**config.mk**
```make
export PLATFORM = ihp-sg13g2
export DESIGN_NAME = datapath_controller_flat
export DESIGN_NICKNAME = d
export VERILOG_FILES = /design/src/rtl/datapath_controller_pkg.sv /design/src/rtl/datapath_controller_if.sv /design/src/rtl/datapath_controller_instr_decode.sv /design/src/rtl/datapath_controller.sv /design/src/flat_wrapper.sv
export SDC_FILE = /design/constraint.sdc
export NUM_CORES = 1
export LEC_CHECK = 0
export BUFFER_PORTS_ARGS = -buffer_cell sg13g2_buf_2
export CAP_MARGIN = 20
export CORE_ASPECT_RATIO = 1.2
export CORE_MARGIN = 17
export CORE_UTILIZATION = 47
export DETAILED_ROUTE_END_ITERATION = 16
export PLACE_DENSITY = 0.74
export SLEW_MARGIN = 0
export SYNTH_ARGS = -nofsm -noshare
export SYNTH_HDL_FRONTEND = slang
export SYNTH_SLANG_ARGS = --single-unit
```
**constraint.sdc**
```tcl
create_clock -name clk -period 0.87 [get_ports clk]
set_input_delay 0.087 -clock clk [delete_from_list [all_inputs] [get_ports clk]]
set_output_delay 0.087 -clock clk [all_outputs]
set_load 0.02 [all_outputs]
```
**src/rtl/datapath_controller_pkg.sv**
```systemverilog
// Shared definitions for the datapath sequencer: instruction field layout, opcodes, FSM states, control bundle.
// Latency: n/a (types and constants only).
// Backpressure: n/a.
package datapath_controller_pkg;

    localparam int PC_W_DEF    = 8;
    localparam int INSTR_W_DEF = 16;

    // Instruction word: [15:12] op, [11:8] dst, [7:4] a, [3:0] b; LDI reuses [7:0] as immediate
    localparam int F_OP_HI  = 15;
    localparam int F_OP_LO  = 12;
    localparam int F_DST_HI = 11;
    localparam int F_DST_LO = 8;
    localparam int F_A_HI   = 7;
    localparam int F_A_LO   = 4;
    localparam int F_B_HI   = 3;
    localparam int F_B_LO   = 0;
    localparam int F_IMM_HI = 7;
    localparam int F_IMM_LO = 0;

    localparam logic [3:0] OP_HALT = 4'hE;
    localparam logic [3:0] OP_LDI  = 4'hF;

    typedef enum logic [1:0] {
        ST_IDLE  = 2'd0,
        ST_FETCH = 2'd1,
        ST_EXEC  = 2'd2,
        ST_DONE  = 2'd3
    } state_t;

    // Everything the datapath sees; held in falling-edge flops in the top
    typedef struct packed {
        logic       we;
        logic       mux;
        logic [7:0] imm;
        logic [3:0] dst;
        logic [3:0] a;
        logic [3:0] b;
        logic [3:0] op;
    } ctrl_t;

endpackage

```
**src/rtl/datapath_controller_if.sv**
```systemverilog
// Bundles host, instruction-memory and datapath-control signals of the sequencer.
// Latency: n/a (wiring only).
// Backpressure: imem_req is held until imem_ack; start is ignored while busy.
interface datapath_controller_if
    import datapath_controller_pkg::*;
#(
    parameter int PC_W    = PC_W_DEF,
    parameter int INSTR_W = INSTR_W_DEF
) ();

    // Host side
    logic               start;
    logic [PC_W-1:0]    start_addr;
    logic               busy;
    logic               done;

    // Instruction memory side
    logic               imem_req;
    logic [PC_W-1:0]    imem_addr;
    logic               imem_ack;
    logic [INSTR_W-1:0] imem_data;

    // Datapath control side
    logic               writeEnable;
    logic               muxSel;
    logic [7:0]         inputData;
    logic [3:0]         dstSel;
    logic [3:0]         A_sel;
    logic [3:0]         B_sel;
    logic [3:0]         OP_Sel;

    // Controller view
    modport master (
        input  start, start_addr, imem_ack, imem_data,
        output busy, done, imem_req, imem_addr,
        output writeEnable, muxSel, inputData, dstSel, A_sel, B_sel, OP_Sel
    );

    // Environment view (host + memory + datapath)
    modport slave (
        output start, start_addr, imem_ack, imem_data,
        input  busy, done, imem_req, imem_addr,
        input  writeEnable, muxSel, inputData, dstSel, A_sel, B_sel, OP_Sel
    );

endinterface

```
**src/rtl/datapath_controller_instr_decode.sv**
```systemverilog
// Maps a latched instruction plus the currently held controls to the next control bundle.
// Latency: combinational, zero cycles.
// Backpressure: none; the caller decides when the result is registered.
module datapath_controller_instr_decode
    import datapath_controller_pkg::*;
(
    input  logic [INSTR_W_DEF-1:0] i_instr,
    input  ctrl_t                  i_cur,
    output ctrl_t                  o_nxt,
    output logic                   o_is_halt
);

    logic [3:0] w_op;

    assign w_op = i_instr[F_OP_HI:F_OP_LO];

    // Fields not touched by an opcode keep their current value so the datapath sees stable selects
    always_comb begin
        o_nxt     = i_cur;
        o_nxt.we  = 1'b0;
        o_is_halt = 1'b0;
        if (w_op == OP_HALT) begin
            o_is_halt = 1'b1;
        end else if (w_op == OP_LDI) begin
            o_nxt.we  = 1'b1;
            o_nxt.mux = 1'b1;
            o_nxt.dst = i_instr[F_DST_HI:F_DST_LO];
            o_nxt.imm = i_instr[F_IMM_HI:F_IMM_LO];
        end else begin
            o_nxt.we  = 1'b1;
            o_nxt.mux = 1'b0;
            o_nxt.dst = i_instr[F_DST_HI:F_DST_LO];
            o_nxt.a   = i_instr[F_A_HI:F_A_LO];
            o_nxt.b   = i_instr[F_B_HI:F_B_LO];
            o_nxt.op  = w_op;
        end
    end

endmodule

```
**src/rtl/datapath_controller.sv**
```systemverilog
// Fetches 16-bit instructions and sequences one datapath register write per instruction.
// Latency: 2 cycles per instruction minimum (FETCH with same-cycle ack, then EXEC); done 2 cycles after HALT ack.
// Backpressure: FETCH holds imem_req/imem_addr until imem_ack; start ignored unless idle.
module datapath_controller
    import datapath_controller_pkg::*;
#(
    parameter int PC_W    = PC_W_DEF,
    parameter int INSTR_W = INSTR_W_DEF
) (
    input  logic                  clk,
    input  logic                  rst_n,
    datapath_controller_if.master bus
);

    state_t             r_state;
    state_t             w_state_nxt;
    logic [PC_W-1:0]    r_pc;
    logic               r_busy;
    logic [INSTR_W-1:0] r_instr;
    ctrl_t              r_ctrl;
    ctrl_t              w_ctrl_nxt;
    logic               w_is_halt;
    logic               w_start_ok;
    logic               w_fetch_ok;

    assign w_start_ok = (r_state == ST_IDLE)  && bus.start;
    assign w_fetch_ok = (r_state == ST_FETCH) && bus.imem_ack;

    datapath_controller_instr_decode u_decode (
        .i_instr   (r_instr),
        .i_cur     (r_ctrl),
        .o_nxt     (w_ctrl_nxt),
        .o_is_halt (w_is_halt)
    );

    // State register; reset forces IDLE immediately
    always_ff @(posedge clk or negedge rst_n) begin
        if (!rst_n) begin
            r_state <= ST_IDLE;
        end else begin
            r_state <= w_state_nxt;
        end
    end

    // Next-state logic
    always_comb begin
        w_state_nxt = r_state;
        case (r_state)
            ST_IDLE:  if (bus.start)    w_state_nxt = ST_FETCH;
            ST_FETCH: if (bus.imem_ack) w_state_nxt = ST_EXEC;
            ST_EXEC:  w_state_nxt = w_is_halt ? ST_DONE : ST_FETCH;
            ST_DONE:  w_state_nxt = ST_IDLE;
            default:  w_state_nxt = ST_IDLE;
        endcase
    end

    // Program counter, busy flag and instruction latch (pc wraps naturally at 2**PC_W)
    always_ff @(posedge clk or negedge rst_n) begin
        if (!rst_n) begin
            r_pc    <= '0;
            r_busy  <= 1'b0;
            r_instr <= '0;
        end else begin
            if (w_start_ok) begin
                r_pc   <= bus.start_addr;
                r_busy <= 1'b1;
            end
            if (w_fetch_ok) begin
                r_instr <= bus.imem_data;
                r_pc    <= r_pc + PC_W'(1);
            end
            if (r_state == ST_DONE) begin
                r_busy <= 1'b0;
            end
        end
    end

    // Falling-edge control flops: the write strobe opens mid-EXEC and closes half a cycle
    // after the datapath's capturing edge, so clk & writeEnable never glitches
    always_ff @(negedge clk or negedge rst_n) begin
        if (!rst_n) begin
            r_ctrl <= '0;
        end else if (r_state == ST_EXEC) begin
            r_ctrl <= w_ctrl_nxt;
        end else begin
            r_ctrl.we <= 1'b0;
        end
    end

    assign bus.busy        = r_busy;
    assign bus.done        = (r_state == ST_DONE);
    assign bus.imem_req    = (r_state == ST_FETCH);
    assign bus.imem_addr   = r_pc;
    assign bus.writeEnable = r_ctrl.we;
    assign bus.muxSel      = r_ctrl.mux;
    assign bus.inputData   = r_ctrl.imm;
    assign bus.dstSel      = r_ctrl.dst;
    assign bus.A_sel       = r_ctrl.a;
    assign bus.B_sel       = r_ctrl.b;
    assign bus.OP_Sel      = r_ctrl.op;

endmodule

```
**src/flat_wrapper.sv**
```systemverilog
// flat-port wrapper written by rule: the top's interface ports become plain ports
module datapath_controller_flat import datapath_controller_pkg::*;
#(
    parameter int PC_W    = PC_W_DEF,
    parameter int INSTR_W = INSTR_W_DEF
)
  (clk, rst_n, bus_start, bus_start_addr, bus_imem_ack, bus_imem_data, bus_busy, bus_done, bus_imem_req, bus_imem_addr, bus_writeEnable, bus_muxSel, bus_inputData, bus_dstSel, bus_A_sel, bus_B_sel, bus_OP_Sel);
  datapath_controller_if #(.PC_W(PC_W), .INSTR_W(INSTR_W)) bus_i ();
  input  logic clk;
  input  logic rst_n;
  input wire logic [$bits(bus_i.start)-1:0] bus_start;
  input wire logic [$bits(bus_i.start_addr)-1:0] bus_start_addr;
  input wire logic [$bits(bus_i.imem_ack)-1:0] bus_imem_ack;
  input wire logic [$bits(bus_i.imem_data)-1:0] bus_imem_data;
  output wire logic [$bits(bus_i.busy)-1:0] bus_busy;
  output wire logic [$bits(bus_i.done)-1:0] bus_done;
  output wire logic [$bits(bus_i.imem_req)-1:0] bus_imem_req;
  output wire logic [$bits(bus_i.imem_addr)-1:0] bus_imem_addr;
  output wire logic [$bits(bus_i.writeEnable)-1:0] bus_writeEnable;
  output wire logic [$bits(bus_i.muxSel)-1:0] bus_muxSel;
  output wire logic [$bits(bus_i.inputData)-1:0] bus_inputData;
  output wire logic [$bits(bus_i.dstSel)-1:0] bus_dstSel;
  output wire logic [$bits(bus_i.A_sel)-1:0] bus_A_sel;
  output wire logic [$bits(bus_i.B_sel)-1:0] bus_B_sel;
  output wire logic [$bits(bus_i.OP_Sel)-1:0] bus_OP_Sel;
  assign bus_i.start = bus_start;
  assign bus_i.start_addr = bus_start_addr;
  assign bus_i.imem_ack = bus_imem_ack;
  assign bus_i.imem_data = bus_imem_data;
  assign bus_busy = bus_i.busy;
  assign bus_done = bus_i.done;
  assign bus_imem_req = bus_i.imem_req;
  assign bus_imem_addr = bus_i.imem_addr;
  assign bus_writeEnable = bus_i.writeEnable;
  assign bus_muxSel = bus_i.muxSel;
  assign bus_inputData = bus_i.inputData;
  assign bus_dstSel = bus_i.dstSel;
  assign bus_A_sel = bus_i.A_sel;
  assign bus_B_sel = bus_i.B_sel;
  assign bus_OP_Sel = bus_i.OP_Sel;
  datapath_controller #(.PC_W(PC_W), .INSTR_W(INSTR_W)) u_core (.clk(clk), .rst_n(rst_n), .bus(bus_i));
endmodule
```
* Word-level counts from Yosys, hierarchy flattened
Cells that the tools add are included.
** Storage, ports and cells
- Bits in registers :: 53
- Bits of input ports :: 28
** Operators by class
- Add/subtract/negate cells :: 1
- Equal/unequal tests :: 7
- Multiplexer cells :: 14
- Bitwise operators :: 2
- Reductions and logical operators :: 9
** Operators with widths (count)
- 26-bit 2-to-1 mux :: 1
- 8-bit 2-to-1 mux :: 3
- 12-bit 2-to-1 mux :: 1
- 8-bit by 1-bit adder with 8-bit output, second input constant :: 1
- 4-bit == test, second input constant :: 2
- 2-bit case mux with 4 select lines :: 1
- 2-bit 2-to-1 mux :: 3
- 3-bit AND reduction :: 2
- 1-bit 2-to-1 mux :: 5
- 2-bit == test, second input constant :: 2
- 2-bit != test, second input constant :: 2
- 2-bit AND reduction :: 2
- 2-bit nonzero test :: 2
- 2-bit by 1-bit == test with 1-bit output, second input constant :: 1
- 1-bit logical AND :: 2
- 2-bit logical NOT :: 1
- 1-bit NOT :: 2

* Longest topological paths before layout
Gate-level depths: netlist of the first run.
- Word-level depth :: 4
- Gate-level depth with buffers :: 5

* Modules after synthesis
A second synthesis of the first run with hierarchy kept.
** Unflattened totals
- Cell total of the unflattened synthesis :: 194
- Area, all modules :: 4423.4 µm²
** By module, submodules not included
- datapath_controller :: times used 1, cells an instance 158, area an instance 3908.1 µm², sequential area each 2596.4 µm²
- datapath_controller_instr_decode :: times used 1, cells an instance 36, area an instance 515.3 µm², sequential area each 0.0 µm²

==> impl_metrics.toml, run 1 <==
[place]
placed_cell_area_sq_um = 4970
dpl.hpwl_mm = 5.88
preCtsSetupSlack_ns = -0.442
port_buffers = 64
gp_congestion = 0.545

[clock_tree]
cts_tree = "built"
path_clk_slew_ns = 0.06
cts-buffers-inserted = 9
clockRootBuffer = "buf_4"
numClockSinks = 53
cts_buffer_depth = 2
cts_hold_buf = 0
insertion_delay_ns = 0.24
htreeDepth = 3

[logic_synthesis]
synthCells = 167
synth.distinct_cells = 23
synth_top_area_share_pct = 66.2
synth_warnings = 1
synth_area_leaders = "dfrbpq_1, mux2_1, inv_1, a22oi_1, nor3_1"
ys_ff_latch = 53
syn_nets = 195
netlist_area_sq_um = 3920
synth_top_flop_cell = "dfrbpq_1"
synth_top_cell_by_area = "dfrbpq_1"
syn_avg_cell_area_sq_um = 23.5
synth-seq-area-share_pct = 66.2

[timing]
finalHoldViolations = 0
setup_viol = 81
worst_pin_slew_ns = 0.275
slew_headroom_pct = 89.0
fin_setup_tns_ns = -19.99
finalWorstSetupSlack_ns = -0.536
drv_fanout = 0
rsz0062_at_grt = "true"
fin_skew_ns = 0.0158
finalMaxSlewViolations = 0

[critical_path]
worstPathCellList = "nand3_1 > buf_1 > buf_2 > nor2_2 > buf_8 > mux2_1"
timing.critical_path.required_ns = 0.54
r2r-start = "u_core.r_instr[15]$_DFFE_PN0P_"
crit_family = "buffers and inverters"
reg2reg_slack_ns = -0.54
rr_worst_depth = 6
crit_path_max_fanout = 8
crit_type = "register to register"
max_stage_delay_ns = 0.20
cp_slowest_cell = "dfrbpq_1"
worstPathArrival_ns = 1.08
worstSetupEndpointType = "register"
worst-path-buf-inv = 3
regToRegEndpoint = "u_core.bus.inputData[2]$_DFFE_NN0P_"
worstSetupStartpointType = "register"

[hold_path]
hold_path.class = "input port to register"
min_to = "u_core.bus.imem_addr[3]$_DFFE_PN0P_"
whs_path_depth = 3
min_from = "bus_start_addr[3]"

[route]
vias = 1796
dr.pass1.iters = 4
final_antenna_net_count = 0
drc_errors = 0
vias_per_cell = 4.98
wl_per_cell_um = 24.2
drtIter0Drc = 98
wl_mm = 8.72

[die]
die-area_sq_um = 15700
pin_count = 65
start_util_pct = 50.0
n_tap_cell = 0
rows = 25
coreArea_sq_um = 7850
die_h_um = 134
die_width_um = 117

[finish]
final_util_pct = 80.4
drive_above_1_share_pct = 40.4
layout_common_cells = "buf_1, inv_1, buf_2"
mostFrequentLayoutCell = "buf_1"
antenna_cells = 0
nets = 384
areaGrowthSynthToFinish_pct = 60.8
finalInstanceArea_sq_um = 6310

[grt]
overflow = 0
grtUsageTotal_pct = 7.79
grt_start_max_net_pins = 9
grt_pass1_vias = 1900
antenna_found_initial = 0
grt_pass1_wl_mm = 13.1

[pwr]
power.density_nw_per_um2 = 1750
vdd_drop_max_mv = 15.0
leakagePower_nw = 162
finalPower_mw = 11.0

[outcome]
violations = "negative setup slack"
outcome = "finished with violations"

[job]
cap_violations = 0
==> metrics by stage <==
stage,instances,hold slack (ns)
floorplan,167,0.184
global placement,267,0.264
detailed placement,267,0.270
CTS,351,0.0203
global route,361,0.0116
finish,361,0.0243
==> kinds of logic (layout without fill, tap and decap cells) <==
family	after synthesis	after routing	share of synthesized area, %
flip-flops	53	53	66.2
multiplexers	37	37	17.2
AND/OR/NAND/NOR	34	34	7.82
buffers and inverters	23	217	3.52
AO/OA/AOI/OAI	20	20	5.31
==> where the power goes <==
part	switching [mW]	internal [mW]	total [mW]
Clock	0.750	0.538	1.29
Combinational	1.60	2.65	4.24
Sequential	0.547	4.96	5.51
==> Yosys cell counts, types with 4 or more instances <==
| library cell | instances |
|---|---|
| nand2b_1 | 4 |
| nor2_1 | 5 |
| mux2_1 | 36 |
| nand2_1 | 4 |
| dfrbpq_1 | 53 |
| inv_1 | 19 |
| o21ai_1 | 7 |
| a21oi_1 | 4 |
| a22oi_1 | 6 |
| nor3_1 | 7 |
==> worst max-delay path by stage <==
stage	slack (ns)	start	endpoint	depth (start not counted)
after CTS	-0.46	u_core.r_instr[14]$_DFFE_PN0P_	u_core.bus.inputData[6]$_DFFE_NN0P_	5
after floorplan	-0.51	u_core.r_instr[15]$_DFFE_PN0P_	u_core.bus.dstSel[0]$_DFFE_NN0P_	3
final	-0.54	u_core.r_instr[15]$_DFFE_PN0P_	u_core.bus.inputData[2]$_DFFE_NN0P_	6
after detailed placement	-0.44	u_core.r_instr[15]$_DFFE_PN0P_	u_core.bus.inputData[6]$_DFFE_NN0P_	5
after global placement	-0.41	u_core.r_instr[15]$_DFFE_PN0P_	u_core.bus.inputData[6]$_DFFE_NN0P_	5
after global routing	-0.58	u_core.r_instr[14]$_DFFE_PN0P_	u_core.bus.inputData[2]$_DFFE_NN0P_	6
==> what timing repair did <==
item	4_1_cts	5_1_grt
gates cloned	0	0
setup endpoints to repair	79	81
pin swaps	8	11
hold endpoints to repair	0	0
setup buffers	45	15
resized for setup	75	17
==> registers in the layout, summed over array words and instances, names as in the netlist <==
| name | cells |
|---|---|
| u_core.bus.muxSel | 1 |
| u_core.bus.OP_Sel | 4 |
| u_core.bus.busy | 1 |
| u_core.r_instr | 16 |
| u_core.r_state | 2 |
| u_core.bus.dstSel | 4 |
| u_core.bus.B_sel | 4 |
| u_core.bus.A_sel | 4 |
| u_core.bus.imem_addr | 8 |
| u_core.bus.inputData | 8 |
| u_core.bus.writeEnable | 1 |
==> routing by layer <==
layer   part of all wire, %  track usage (%)  routed length (um)  vias up
Metal1                    -                -                   -     1002
Metal2                   63             22.8                5470      773
Metal3                   36             10.1                3180       21
Metal4                 0.84                0                  73        0
Metal5                    0                0                   0        -
==> final cells by class <==
class / count / area (sq um)
sequential: 53 / 2650
inverter: 18 / 99.8
timing repair buffer: 157 / 1980
clock buffer: 13 / 160
fill: 295 / 1540
clock inverter: 29 / 158
multi-input combinational: 91 / 1250
==> worst min-delay path, cell delays in order <==
cell and delay, ns:
buf_2 0.06, inv_1 0.03, a221oi_1 0.05
Power figures use the tool's default switching activity.
==> run 2: changes to the inputs <==
- CORE_UTILIZATION: 47 -> 44
- PLACE_DENSITY: 0.74 -> 0.7
==> run 2 against run 1 <==
  * Die area up 5.0%
  * The flow still finishes with violations (negative setup slack)
  * Core utilization down 6.4 points
  * Final cell count down 1.1%
  * Register-to-register slack better by 0.05 ns
  * First-iteration DRC count up 2.0%
  * Largest cell class unchanged
  * Combinational power down 3%
==> impl_metrics.toml, run 2 (synthesis results as in run 1) <==
[critical_path]
worstSetupEndpointType = "register"
r2r-start = "u_core.r_state[1]$_DFFE_PN0P_"
crit_path_max_fanout = 8
endpoint = "u_core.bus.inputData[4]$_DFFE_NN0P_"
worstPathArrival_ns = 1.02
timing.critical_path.required_ns = 0.54
reg2reg_slack_ns = -0.48
crit_type = "register to register"
worstSetupStartpointType = "register"
crit_start = "u_core.r_state[1]$_DFFE_PN0P_"
regToRegEndpoint = "u_core.bus.inputData[4]$_DFFE_NN0P_"
rr_worst_depth = 6

[route]
drc_errors = 0
vias = 1869
final_antenna_net_count = 0
wl_metal3_mm = 3.64
vias_per_cell = 5.24
wl_metal4_um = 169
wl_metal2_mm = 5.10
wl_mm = 8.91
drtIter0Drc = 100
wl_per_cell_um = 25.0
dr.pass1.iters = 4

[grt]
grt_pass1_wl_mm = 13.3
grt_start_max_net_pins = 9
grtUsageTotal_pct = 7.27
overflow = 0
grt_pass1_vias = 2008
antenna_found_initial = 0

[pwr]
power.internal_mw = 8.05
pwr-share-seq_pct = 50.4
leakagePower_nw = 203
power.switching_mw = 2.86
finalPower_mw = 10.9
power.density_nw_per_um2 = 1760
p_clk_share_pct = 11.7
switching_share_pct = 26.2
combinationalPowerShare_pct = 37.9
vdd_drop_max_mv = 13.2

[finish]
mostFrequentLayoutCell = "buf_1"
nets = 380
nFillCells = 337
antenna_cells = 0
layout_common_cells = "buf_1, buf_2, inv_1"
largest_reg_flops = 16
top_register = "u_core.r_instr"
drive_above_1_share_pct = 41.5
final_util_pct = 74.0
areaGrowthSynthToFinish_pct = 58.4

[clock_tree]
path_clk_slew_ns = 0.05
cts_buffer_depth = 2
clockRootBuffer = "buf_4"
cts_hold_buf = 0
htreeDepth = 3
cts-buffers-inserted = 9
insertion_delay_ns = 0.24
cts_tree = "built"
numClockSinks = 53

[timing]
hold_slack_ns = 0.0303
finalWorstSetupSlack_ns = -0.483
setup_viol = 78
finalMaxSlewViolations = 0
drv_fanout = 0
fin_skew_ns = 0.0162
finalHoldViolations = 0
worst_pin_slew_ns = 0.258
slew_headroom_pct = 89.7
rsz0062_at_grt = "true"

[die]
n_tap_cell = 0
rows = 26
die_h_um = 137
die-area_sq_um = 16500
start_util_pct = 46.7
coreArea_sq_um = 8400
pin_count = 65
die_width_um = 120

[place]
preCtsSetupSlack_ns = -0.396
dpl.hpwl_mm = 5.75
port_buffers = 64
gp_congestion = 0.547

[outcome]
violations = "negative setup slack"
outcome = "finished with violations"

[job]
cap_violations = 0

[hold_path]
hold_path.class = "input port to register"
==> run 2: cell count changes in the layout (fill, tap and decap cells not counted), sizes merged <==
cell,before,now
buf,170,166
==> run 2: metrics by stage <==
stage	setup TNS (ns)	std cells	area [sq um]
final	-19.57	357	6210
after global routing	-24.17	357	6210
after floorplan	-11.40	167	3960
after detailed placement	-13.24	268	4940
after global placement	-12.80	268	4940
after CTS	-16.84	344	5990
==> run 2: timing repair <==
item	in CTS	in global routing
resized for setup	65	22
setup buffers	39	17
cloned	0	0
pin swaps	11	7
endpoints found under the setup margin	80	80
==> run 2: critical path: stages (launching register included) <==
cell and delay [ns]:
dfrbpq_2 0.20, nor2b_2 0.12, buf_1 0.09, nand2_2 0.06, nor2_2 0.08, buf_8 0.10, mux2_1 0.16
==> run 2: metal layers <==
layer   vias up  global-route usage (%)  part of all wire (%)
Metal2      837                    18.4                    57
Metal1      995                       -                     -
Metal3       37                    11.3                    41
Metal4        0                       0                   1.9
Metal5        -                       0                     0
==> run 2: layout make-up <==
class	instances	area, sq um	share of cell area (%)
clock inverter	29	158	2.54
clock buffer	13	160	2.57
multi-input combinational	91	1250	20.1
inverter	18	99.8	1.61
sequential	53	2650	42.7
timing repair buffer	153	1890	30.5
==> run 2: how the worst min path moves through the flow <==
| stage | slack [ns] | end | cells after the start | startpoint |
|---|---|---|---|---|
| final | 0.03 | u_core.bus.imem_addr[6]$_DFFE_PN0P_ | 3 | bus_start_addr[6] |
| after global routing | 0.02 | u_core.bus.imem_addr[6]$_DFFE_PN0P_ | 3 | bus_start_addr[6] |
| after CTS | 0.01 | u_core.bus.imem_addr[6]$_DFFE_PN0P_ | 3 | bus_start_addr[6] |
| after detailed placement | 0.27 | u_core.bus.imem_addr[6]$_DFFE_PN0P_ | 3 | bus_start_addr[6] |
| after global placement | 0.26 | u_core.bus.imem_addr[6]$_DFFE_PN0P_ | 3 | bus_start_addr[6] |
| after floorplan | 0.18 | u_core.bus.busy$_DFFE_PN0P_ | 0 | rst_n |
==> run 2: power by group through the flow <==
stage | registers [mW] | clock network (mW) | logic [mW]
final | 5.50 | 1.28 | 4.13
after floorplan | 5.65 | 0.132 | 1.17
after global routing | 5.60 | 1.46 | 4.43
after detailed placement | 5.33 | 0.132 | 2.70
after global placement | 5.30 | 0.132 | 2.66
after CTS | 5.45 | 1.26 | 3.78
==> run 3: changes to the inputs <==
- PLACE_DENSITY: 0.7 -> 0.69
- SYNTH_HIERARCHICAL: unset -> 1
==> run 3 against run 2 <==
  * The flow still finishes with violations (negative setup slack)
  * Global-route usage about the same
  * Core utilization down 2.6 points
  * Non-clock buffer count up 7
  * Highest routed layer unchanged
==> impl_metrics.toml, run 3 <==
[die]
die_width_um = 126
coreArea_sq_um = 9650
rows = 28
n_tap_cell = 0
pin_count = 65
die_h_um = 144
start_util_pct = 45.8
die-area_sq_um = 18100

[grt]
grtUsageTotal_pct = 7.24
grt_pass1_wl_mm = 14.1
antenna_found_initial = 0
grt_start_max_net_pins = 9
grt_pass1_vias = 2157
overflow = 0

[timing]
worst_pin_slew_ns = 0.222
finalHoldViolations = 0
finalMaxSlewViolations = 0
drv_fanout = 0
hold_slack_ns = 0.0238
slew_headroom_pct = 91.1
rsz0062_at_grt = "true"
fin_skew_ns = 0.0170
finalWorstSetupSlack_ns = -0.507
setup_viol = 70

[route]
vias = 2052
drc_errors = 0
drtIter0Drc = 140
wl_per_cell_um = 23.7
dr.pass1.iters = 4
vias_per_cell = 5.30
final_antenna_net_count = 0
wl_mm = 9.19

[finish]
layout_common_cells = "buf_1, mux2_1, buf_2"
largest_reg_flops = 16
drive_above_1_share_pct = 38.5
nFillCells = 424
top_register = "u_core/r_instr"
layout.cells.non_filler = 387
antenna_cells = 0
areaGrowthSynthToFinish_pct = 55.8
mostFrequentLayoutCell = "buf_1"
final_util_pct = 71.4
nets = 410

[logic_synthesis]
ys_ff_latch = 53
netlist_area_sq_um = 4420
synth_area_leaders = "dfrbpq_1, mux2_1, buf_2, o21ai_1, nor2_1"
synth_warnings = 5
synth_top_cell_by_area = "dfrbpq_1"
synthMuxAreaShare_pct = 25.4
synth-simple-area-share_pct = 9.27
synth_comb_area_leader = "multiplexers"
syn_avg_cell_area_sq_um = 22.8
syn_nets = 222
synth_xor_area_share_pct = 0.328
synth.most_common_cell = "mux2_1"
synth_compound_area_share_pct = 3.53
synth_top_flop_cell = "dfrbpq_1"
synth-seq-area-share_pct = 58.7
synthCells = 194
synth_top_area_share_pct = 58.7
synth.distinct_cells = 22
synth_common_cells = "mux2_1, dfrbpq_1, inv_1, nor2_1"

[place]
preCtsSetupSlack_ns = -0.498
dpl.hpwl_mm = 6.41
place_inst = 310
port_buffers = 64
gp_congestion = 0.535

[clock_tree]
htreeDepth = 3
clockRootBuffer = "buf_4"
insertion_delay_ns = 0.25
path_clk_slew_ns = 0.05
cts-buffers-inserted = 9
cts_buffer_depth = 2
numClockSinks = 53
cts_tree = "built"

[critical_path]
worstSetupEndpointType = "register"
worstSetupStartpointType = "register"
worstPathArrival_ns = 1.05
crit_type = "register to register"
timing.critical_path.required_ns = 0.54
crit_path_max_fanout = 6

[outcome]
violations = "negative setup slack"
outcome = "finished with violations"

[hold_path]
hold_path.class = "input port to register"

[job]
cap_violations = 0

[pwr]
vdd_drop_max_mv = 14.0
power.density_nw_per_um2 = 1720
leakagePower_nw = 241
finalPower_mw = 11.9
## run 3: critical path: stages, from the launching register on
cell and delay, ns:
dfrbpq_2 0.20, nand3_1 0.12, nor2_2 0.18, mux2_1 0.20, mux2_1 0.12
## run 3: metrics by stage
step / area, sq um / setup TNS [ns]
2_1_floorplan: 4540 / -9.60
3_3_place_gp: 5580 / -15.33
3_5_place_dp: 5580 / -15.99
4_1_cts: 6680 / -17.44
5_1_grt: 6890 / -20.43
6_report: 6890 / -17.11
## run 3: power by group
| part | total (mW) | switching, mW | internal [mW] |
|---|---|---|---|
| sequential | 5.53 | 0.531 | 5.00 |
| combinational | 5.10 | 1.89 | 3.22 |
| clock | 1.25 | 0.708 | 0.537 |
| total | 11.9 | 3.12 | 8.75 |
## run 3: routing by layer
layer	GRT usage [%]	wire, um	vias to the layer above
Metal4	0	348	0
Metal2	20.2	5220	894
Metal3	10.1	3620	48
Metal1	-	-	1110
Metal5	0	0	-
## run 3: repair_timing
item                       CTS  global route
hold endpoints to repair     1             0
setup buffers               29            13
pin swaps                   11             9
setup endpoints to repair   79            78
gates resized for setup     72            24
hold buffers                 1             0
## run 3: area by class of cell
type / count / area [sq um] / area share, %
Multi-Input combinational cell: 124 / 1760 / 25.5
Timing Repair Buffer: 160 / 2110 / 30.6
Sequential cell: 53 / 2660 / 38.6
Inverter: 8 / 43.5 / 0.632
Clock buffer: 13 / 160 / 2.32
Clock inverter: 29 / 158 / 2.29
## run 3: final timing paths
kind	from	endpoint	slack [ns]	cells after the start
min reg2reg	u_core/bus.busy$_DFFE_PN0P_	u_core/bus.busy$_DFFE_PN0P_	0.31	2
min in group asynchronous	rst_n	u_core/bus.imem_addr[7]$_DFFE_PN0P_	0.17	2
max	u_core/r_instr[15]$_DFFE_PN0P_	u_core/bus.dstSel[2]$_DFFE_NN0P_	-0.51	4
max reg2reg	u_core/r_instr[15]$_DFFE_PN0P_	u_core/bus.dstSel[2]$_DFFE_NN0P_	-0.51	4
min	bus_start_addr[1]	u_core/bus.imem_addr[1]$_DFFE_PN0P_	0.02	3
max in group asynchronous	rst_n	u_core/bus.dstSel[0]$_DFFE_NN0P_	0.18	3
## run 3: cells by family (layout without fill, tap and decap cells)
family / count (synthesis) / in the layout
muxes: 62 / 62
xor gates and xnor gates: 1 / 1
AOI/OAI and AO/OA: 16 / 16
and+or+nand+nor: 45 / 45
buffers and inverters: 17 / 210
DFF: 53 / 53
